File: config.mk
export PLATFORM = asap7
export DESIGN_NAME = switch_debounce_capture_flat
export DESIGN_NICKNAME = d
export VERILOG_FILES = /design/src/rtl/switch_debounce_capture_pkg.sv /design/src/rtl/switch_debounce_capture_if.sv /design/src/rtl/switch_debounce_capture_debounce_bit.sv /design/src/rtl/switch_debounce_capture.sv /design/src/flat_wrapper.sv
export SDC_FILE = /design/constraint.sdc
export NUM_CORES = 1
export LEC_CHECK = 0
export ABC_AREA = 0
export BUFFER_PORTS_ARGS = -buffer_cell BUFx2_ASAP7_75t_R
export CAP_MARGIN = 10
export CORE_MARGIN = 2
export CORE_UTILIZATION = 30
export CORNER = TC
export CTS_CLUSTER_SIZE = 40
export DETAILED_ROUTE_END_ITERATION = 8
export SLEW_MARGIN = 10
export SYNTH_ARGS = -nofsm -noshare
export SYNTH_HDL_FRONTEND = slang
export SYNTH_HIERARCHICAL = 1
export SYNTH_MINIMUM_KEEP_SIZE = 0
export SYNTH_SLANG_ARGS = --single-unit
export TNS_END_PERCENT = 50
File: constraint.sdc
# times in ps, capacitances in fF
create_clock -name clk -period 480 [get_ports clk]
set_clock_uncertainty 5 [all_clocks]
set_input_delay 48 -clock clk [delete_from_list [all_inputs] [get_ports clk]]
set_output_delay 48 -clock clk [all_outputs]
set_load 5 [all_outputs]
File: src/rtl/switch_debounce_capture_pkg.sv
// Shared defaults and helpers for the switch conditioning block.
// Imported by the interface, the per-bit debouncer and the top.
package sw_cond_pkg;

    localparam int SW_WIDTH           = 8;
    localparam int SW_DEBOUNCE_CYCLES = 16;

    // Counter only has to reach DEBOUNCE_CYCLES-1, so log2 of the cycle count is enough.
    function automatic int cntWidth(input int cycles);
        return (cycles < 2) ? 1 : $clog2(cycles);
    endfunction

    function automatic logic isOneHot(input logic [31:0] vec);
        return ($countones(vec) == 1);
    endfunction

endpackage

File: src/rtl/switch_debounce_capture_if.sv
// Valid/ready request channel from the switch conditioner to the priority decoder.
// The master (switch_debounce_capture) drives valid/data; the slave returns ready.
interface switch_debounce_capture_if
    import sw_cond_pkg::*;
#(
    parameter int WIDTH = SW_WIDTH
);

    logic             req_valid;
    logic             req_ready;
    logic [WIDTH-1:0] req_data;

    modport master (output req_valid, output req_data, input req_ready);
    modport slave  (input req_valid, input req_data, output req_ready);

endinterface

File: src/rtl/switch_debounce_capture_debounce_bit.sv
// One switch bit: two-flop synchroniser, then a run-length debounce counter
// that only accepts a new level after DEBOUNCE_CYCLES consecutive enabled mismatches.
module debounce_bit
    import sw_cond_pkg::*;
#(
    parameter int DEBOUNCE_CYCLES = SW_DEBOUNCE_CYCLES,
    parameter int CNT_W           = cntWidth(DEBOUNCE_CYCLES)
) (
    input  logic clk,
    input  logic rst,
    input  logic ena,
    input  logic sw_i,
    output logic stable_o
);

    localparam logic [CNT_W-1:0] CNT_LAST = CNT_W'(DEBOUNCE_CYCLES - 1);

    logic             sync1_q;
    logic             sync2_q;
    logic             stable_q;
    logic             stable_d;
    logic [CNT_W-1:0] cnt_q;
    logic [CNT_W-1:0] cnt_d;

    // The synchroniser keeps running while disabled so the level is fresh on re-enable.
    always_ff @(posedge clk or posedge rst) begin
        if (rst) begin
            sync1_q <= 1'b0;
            sync2_q <= 1'b0;
        end else begin
            sync1_q <= sw_i;
            sync2_q <= sync1_q;
        end
    end

    always_comb begin
        cnt_d    = cnt_q;
        stable_d = stable_q;
        if (ena) begin
            if (sync2_q == stable_q) begin
                cnt_d = '0;
            end else if (cnt_q == CNT_LAST) begin
                stable_d = sync2_q;
                cnt_d    = '0;
            end else begin
                cnt_d = cnt_q + 1'b1;
            end
        end
    end

    always_ff @(posedge clk or posedge rst) begin
        if (rst) begin
            cnt_q    <= '0;
            stable_q <= 1'b0;
        end else begin
            cnt_q    <= cnt_d;
            stable_q <= stable_d;
        end
    end

    assign stable_o = stable_q;

endmodule

File: src/rtl/switch_debounce_capture.sv
// Switch input conditioner: per-bit debounce, then publish each new non-zero stable vector
// on a valid/ready channel with sticky overrun. Optional macro ONEHOT_FILTER_EN rejects multi-bit vectors.
module switch_debounce_capture
    import sw_cond_pkg::*;
#(
    parameter int   WIDTH           = SW_WIDTH,
    parameter int   DEBOUNCE_CYCLES = SW_DEBOUNCE_CYCLES,
    localparam int  CNT_W           = cntWidth(DEBOUNCE_CYCLES)
) (
    input  logic                      clk,
    input  logic                      rst,
    input  logic                      ena,
    input  logic [WIDTH-1:0]          sw_in,
    switch_debounce_capture_if.master req,
    input  logic                      ovr_clr,
    output logic [WIDTH-1:0]          sw_stable,
    output logic                      overrun,
    output logic                      err_multi
);

    logic [1:0]       rstSync_q;
    logic             rstInt;
    logic [WIDTH-1:0] stable;
    logic [WIDTH-1:0] dPrev_q;
    logic [WIDTH-1:0] dPrev_d;
    logic [WIDTH-1:0] data_q;
    logic [WIDTH-1:0] data_d;
    logic             valid_q;
    logic             valid_d;
    logic             overrun_q;
    logic             overrun_d;
    logic             change;
    logic             nonZero;
    logic             accept;
    logic             publish;

    // Reset asserts immediately but is released two clock edges later, cleanly aligned to clk.
    always_ff @(posedge clk or posedge rst) begin
        if (rst) begin
            rstSync_q <= 2'b11;
        end else begin
            rstSync_q <= {rstSync_q[0], 1'b0};
        end
    end

    assign rstInt = rstSync_q[1];

    for (genvar i = 0; i < WIDTH; i++) begin : g_bit
        debounce_bit #(
            .DEBOUNCE_CYCLES (DEBOUNCE_CYCLES),
            .CNT_W           (CNT_W)
        ) u_debounce (
            .clk      (clk),
            .rst      (rstInt),
            .ena      (ena),
            .sw_i     (sw_in[i]),
            .stable_o (stable[i])
        );
    end

    assign change  = ena && (stable != dPrev_q);
    assign nonZero = |stable;

`ifdef ONEHOT_FILTER_EN
    logic errMulti_q;
    logic errMulti_d;

    assign accept     = isOneHot(32'(stable));
    assign errMulti_d = change && nonZero && !accept;

    always_ff @(posedge clk or posedge rstInt) begin
        if (rstInt) begin
            errMulti_q <= 1'b0;
        end else begin
            errMulti_q <= errMulti_d;
        end
    end

    assign err_multi = errMulti_q;
`else
    assign accept    = 1'b1;
    assign err_multi = 1'b0;
`endif

    assign publish = change && nonZero && accept;

    // A new publish always wins over the transfer; overrun only if the old vector was not taken.
    always_comb begin
        dPrev_d   = ena ? stable : dPrev_q;
        valid_d   = valid_q;
        data_d    = data_q;
        overrun_d = overrun_q;
        if (publish) begin
            valid_d = 1'b1;
            data_d  = stable;
        end else if (valid_q && req.req_ready) begin
            valid_d = 1'b0;
        end
        if (publish && valid_q && !req.req_ready) begin
            overrun_d = 1'b1;
        end else if (ovr_clr) begin
            overrun_d = 1'b0;
        end
    end

    always_ff @(posedge clk or posedge rstInt) begin
        if (rstInt) begin
            dPrev_q   <= '0;
            data_q    <= '0;
            valid_q   <= 1'b0;
            overrun_q <= 1'b0;
        end else begin
            dPrev_q   <= dPrev_d;
            data_q    <= data_d;
            valid_q   <= valid_d;
            overrun_q <= overrun_d;
        end
    end

    assign req.req_valid = valid_q;
    assign req.req_data  = data_q;
    assign sw_stable     = stable;
    assign overrun       = overrun_q;

endmodule

File: src/flat_wrapper.sv
// flat-port wrapper written by rule: the top's interface ports become plain ports
module switch_debounce_capture_flat import sw_cond_pkg::*;
#(
    parameter int   WIDTH           = SW_WIDTH,
    parameter int   DEBOUNCE_CYCLES = SW_DEBOUNCE_CYCLES,
    localparam int  CNT_W           = cntWidth(DEBOUNCE_CYCLES)
)
  (clk, rst, ena, sw_in, ovr_clr, sw_stable, overrun, err_multi, req_req_valid, req_req_data, req_req_ready);
  switch_debounce_capture_if #(.WIDTH(WIDTH)) req_i ();
  input  logic clk;
  input  logic rst;
  input  logic ena;
  input  logic [WIDTH-1:0] sw_in;
  input  logic ovr_clr;
  output logic [WIDTH-1:0] sw_stable;
  output logic overrun;
  output logic err_multi;
  output wire logic [$bits(req_i.req_valid)-1:0] req_req_valid;
  output wire logic [$bits(req_i.req_data)-1:0] req_req_data;
  input wire logic [$bits(req_i.req_ready)-1:0] req_req_ready;
  assign req_req_valid = req_i.req_valid;
  assign req_req_data = req_i.req_data;
  assign req_i.req_ready = req_req_ready;
  switch_debounce_capture #(.WIDTH(WIDTH), .DEBOUNCE_CYCLES(DEBOUNCE_CYCLES)) u_core (.clk(clk), .rst(rst), .ena(ena), .sw_in(sw_in), .req(req_i), .ovr_clr(ovr_clr), .sw_stable(sw_stable), .overrun(overrun), .err_multi(err_multi));
endmodule
==> flow_summary.toml <==
[outcome]
status = "finished, final reports clean"

[worst_setup_path]
path_buf_inv = 1
end_kind = "register"
slowest_delay_ps = 72
setup.worst_path.start_class = "register"
crit_cells = 5
required_ps = 533
worstPathCellList = "INVx1 -> XOR2x2 -> AND4x1 -> AOI21x1 -> AO32x1"
critical_path_class = "reg -> reg"
critPathSlowestCell = "DFFASRHQNx1"
ff2ff_path_depth = 5
critPathTopFamily = "compound AO/OA/AOI/OAI gates"
path_max_fanout = 10
cp.arrival_ps = 369

[routing]
wl_m4_um = 66
via_per_inst = 5.97
vias = 3413
wl_m2_um = 383
routed-wl-m3_um = 439
drt_wl_total_um = 906
first_pass_iters = 2
drtIter0Drc = 97
drc = 0
wire_per_inst_um = 1.58
ant_nets = 0

[clock_tree]
clk_latency_ps = 63
h-tree-depth = 3
cts_made_buffers = 9
clk_pin_slew_worst_paths_ps = 23
cts_sinks = 76
cts_setup_buffers = 0
cts_root_buffer = "BUFx4"
cts_tree = "built"
clockBufferDepth = 2

[timing]
tightest_slew_ps = 177
timing.final.crit_share_pct = 66.0
finalMaxSlewViolations = 0
clock.fmax_ghz = 3.16
post-route-worst-setup-slack_ps = 163
hold_violations = 0
tns_ps = 0
min_period_ps = 317
setup_viol = 0
max_slew_margin_pct = 44.7
rsz0062_at_grt = "false"

[synthesis]
synthArstFlopShare_pct = 100
yosys.area.top_type_share_pct = 54.6
synth_top_area_cell = "DFFASRHQNx1"
netlist_instances = 346
yosysWarningCount = 41
yosysMostFrequentCell = "INVx1"
ys_top_cells_by_area = "DFFASRHQNx1, INVx1, OA21x2, AO21x1, AO211x2"
synth_cell_types = 23
synth_common_cells = "INVx1, DFFASRHQNx1, AO21x1, OA21x2, NOR2x1"
avgSynthCellArea_um2 = 0.152
syn_area_um2 = 52.7
synth_seq_area_share_pct = 54.6
ys_ff_latch = 76
synthFlopType = "DFFASRHQNx1"

[floorplanning]
ioPinCount = 32
die_w_um = 17.3
die_area_um2 = 298
initial_utilization_pct = 30.9
coreArea_um2 = 171
die_h_um = 17.3
rows = 48

[place]
dp_hpwl_um = 659
place_ws_ps = 153
port_buffers = 30
gp_congestion = 0.537
placed_area_um2 = 60.3
dp_cells = 536

[power_and_ir_drop]
p_leak_uw = 0.0436
switching_share_pct = 30.3
power_frac_seq_pct = 45.9
p_sw_uw = 123
intPower_uw = 283
powerDensity_nw_per_um2 = 6340
clockPowerShare_pct = 36.1
vdd_drop_max_v = 0.00170
p_comb_share_pct = 18.0

[worst_hold_path]
hold_depth = 3
hp-class = "in -> reg"

[grt]
grt.overflow.total = 0
grt_pass1_wl_um = 1520
grt_max_degree = 43
grt_pass1_vias = 3166
grt.total_usage_pct = 3.86

[final_layout]
fin_area_um2 = 63.9
drive_gt1_share_pct = 27.3
fill_cells = 826
final_cells = 572
antennaDiodeCount = 0
syn_to_final_growth_pct = 21.3
final_nets = 484

[flow_run]
maxCapViolations = 0
[cell families (layout without fill, tap and decap cells)]
family	count (synthesis)	count (layout)	share of synthesized area [%]
buffers and inverters	84	146	7.30
flip-flops	76	76	54.6
other	10	78	0.830
XOR/XNOR	16	16	5.09
AND/OR/NAND/NOR	60	60	11.2
AO/OA/AOI/OAI	100	100	21.0
[worst reg2reg max path, stage delays in order (launching register included)]
cell and delay [ps]:
DFFASRHQNx1 72, INVx1 31, XOR2x2 41, AND4x1 65, AOI21x1 51, AO32x1 45
[through the flow]
step | util, % | total power (uW) | hold slack [ps]
5_1_grt | 37.4 | 420 | 6.09
6_report | 37.4 | 405 | 11.5
4_1_cts | 37.4 | 408 | 2.11
3_5_place_dp | 35.3 | 260 | 42.4
2_1_floorplan | - | 248 | 29.0
3_3_place_gp | 35.3 | 258 | 41.8
[timing repair]
action / 4_1_cts / 5_1_grt
hold endpoints to repair: 11 / 1
hold buffers: 19 / 1
resized for setup: 0 / 0
[worst paths after layout]
kind,from,endpoint,slack (ps)
worst min-delay path,sw_in[5],u_core/g_bit[5].u_debounce/sync1_q,12
worst max register to register,u_core/g_bit[1].u_debounce/stable_o,u_core/overrun,163
min in group asynchronous,rst,u_core/rstSync_q[1],12
max in group asynchronous,u_core/rstSync_q[1],u_core/g_bit[2].u_debounce/cnt_q[2],225
worst max-delay path,u_core/g_bit[1].u_debounce/stable_o,u_core/overrun,163
worst min register to register,u_core/rstSync_q[0],u_core/rstSync_q[1],38
[metal layers]
layer / vias to the layer above / GRT usage (%) / part of all wire [%]
M7: - / 0 / 0
M6: 0 / 0 / 0
M5: 0 / 0.964 / 1.9
M4: 20 / 1.83 / 7.3
M3: 128 / 7.38 / 48
M2: 1962 / 8.69 / 42
M1: 1303 / - / -
[registers in the layout, indices dropped and copies added, names as in the netlist]
register,cells
u_core/dPrev_q,8
u_core/g_bit.u_debounce/cnt_q,32
u_core/g_bit.u_debounce/stable_o,8
u_core/g_bit.u_debounce/sync1_q,8
u_core/g_bit.u_debounce/sync2_q,8
u_core/overrun,1
u_core/req.req_data,8
u_core/req.req_valid,1
u_core/rstSync_q,2
[final cells by class]
class / count / area (um^2) / share of cell area, %
multi-input combinational: 176 / 19.6 / 30.7
inverter: 80 / 3.50 / 5.47
tap: 96 / 2.80 / 4.38
timing repair buffer: 50 / 3.65 / 5.70
clock inverter: 1 / 0.0729 / 0.114
sequential: 76 / 28.8 / 45.1
tie: 78 / 3.41 / 5.34
clock buffer: 15 / 2.08 / 3.26
[cells in the final DEF, fill, tap and decap left out, types with 4 or more instances in the layout]
cell type / instances
XOR2x1: 8
TIEHIx1: 76
AOI21x1: 9
INVx1: 80
AND4x2: 8
AND5x1: 8
OR3x1: 8
XOR2x2: 8
OA21x2: 32
AO211x2: 8
OR4x1: 10
NOR2x1: 16
DFFASRHQNx1: 76
BUFx10: 4
AO21x1: 33
BUFx4: 9
AO21x2: 8
NAND2x1: 8
AO32x1: 9
BUFx2: 50
[power by group through the flow]
| stage | Sequential (uW) | Combinational [uW] | Clock (uW) |
|---|---|---|---|
| 2_1_floorplan | 188 | 60.0 | 0 |
| 6_report | 186 | 72.8 | 146 |
| 5_1_grt | 187 | 77.5 | 155 |
| 3_5_place_dp | 190 | 69.9 | 0 |
| 3_3_place_gp | 190 | 68.1 | 0 |
| 4_1_cts | 186 | 72.7 | 149 |
Power figures use the tool's default switching activity.
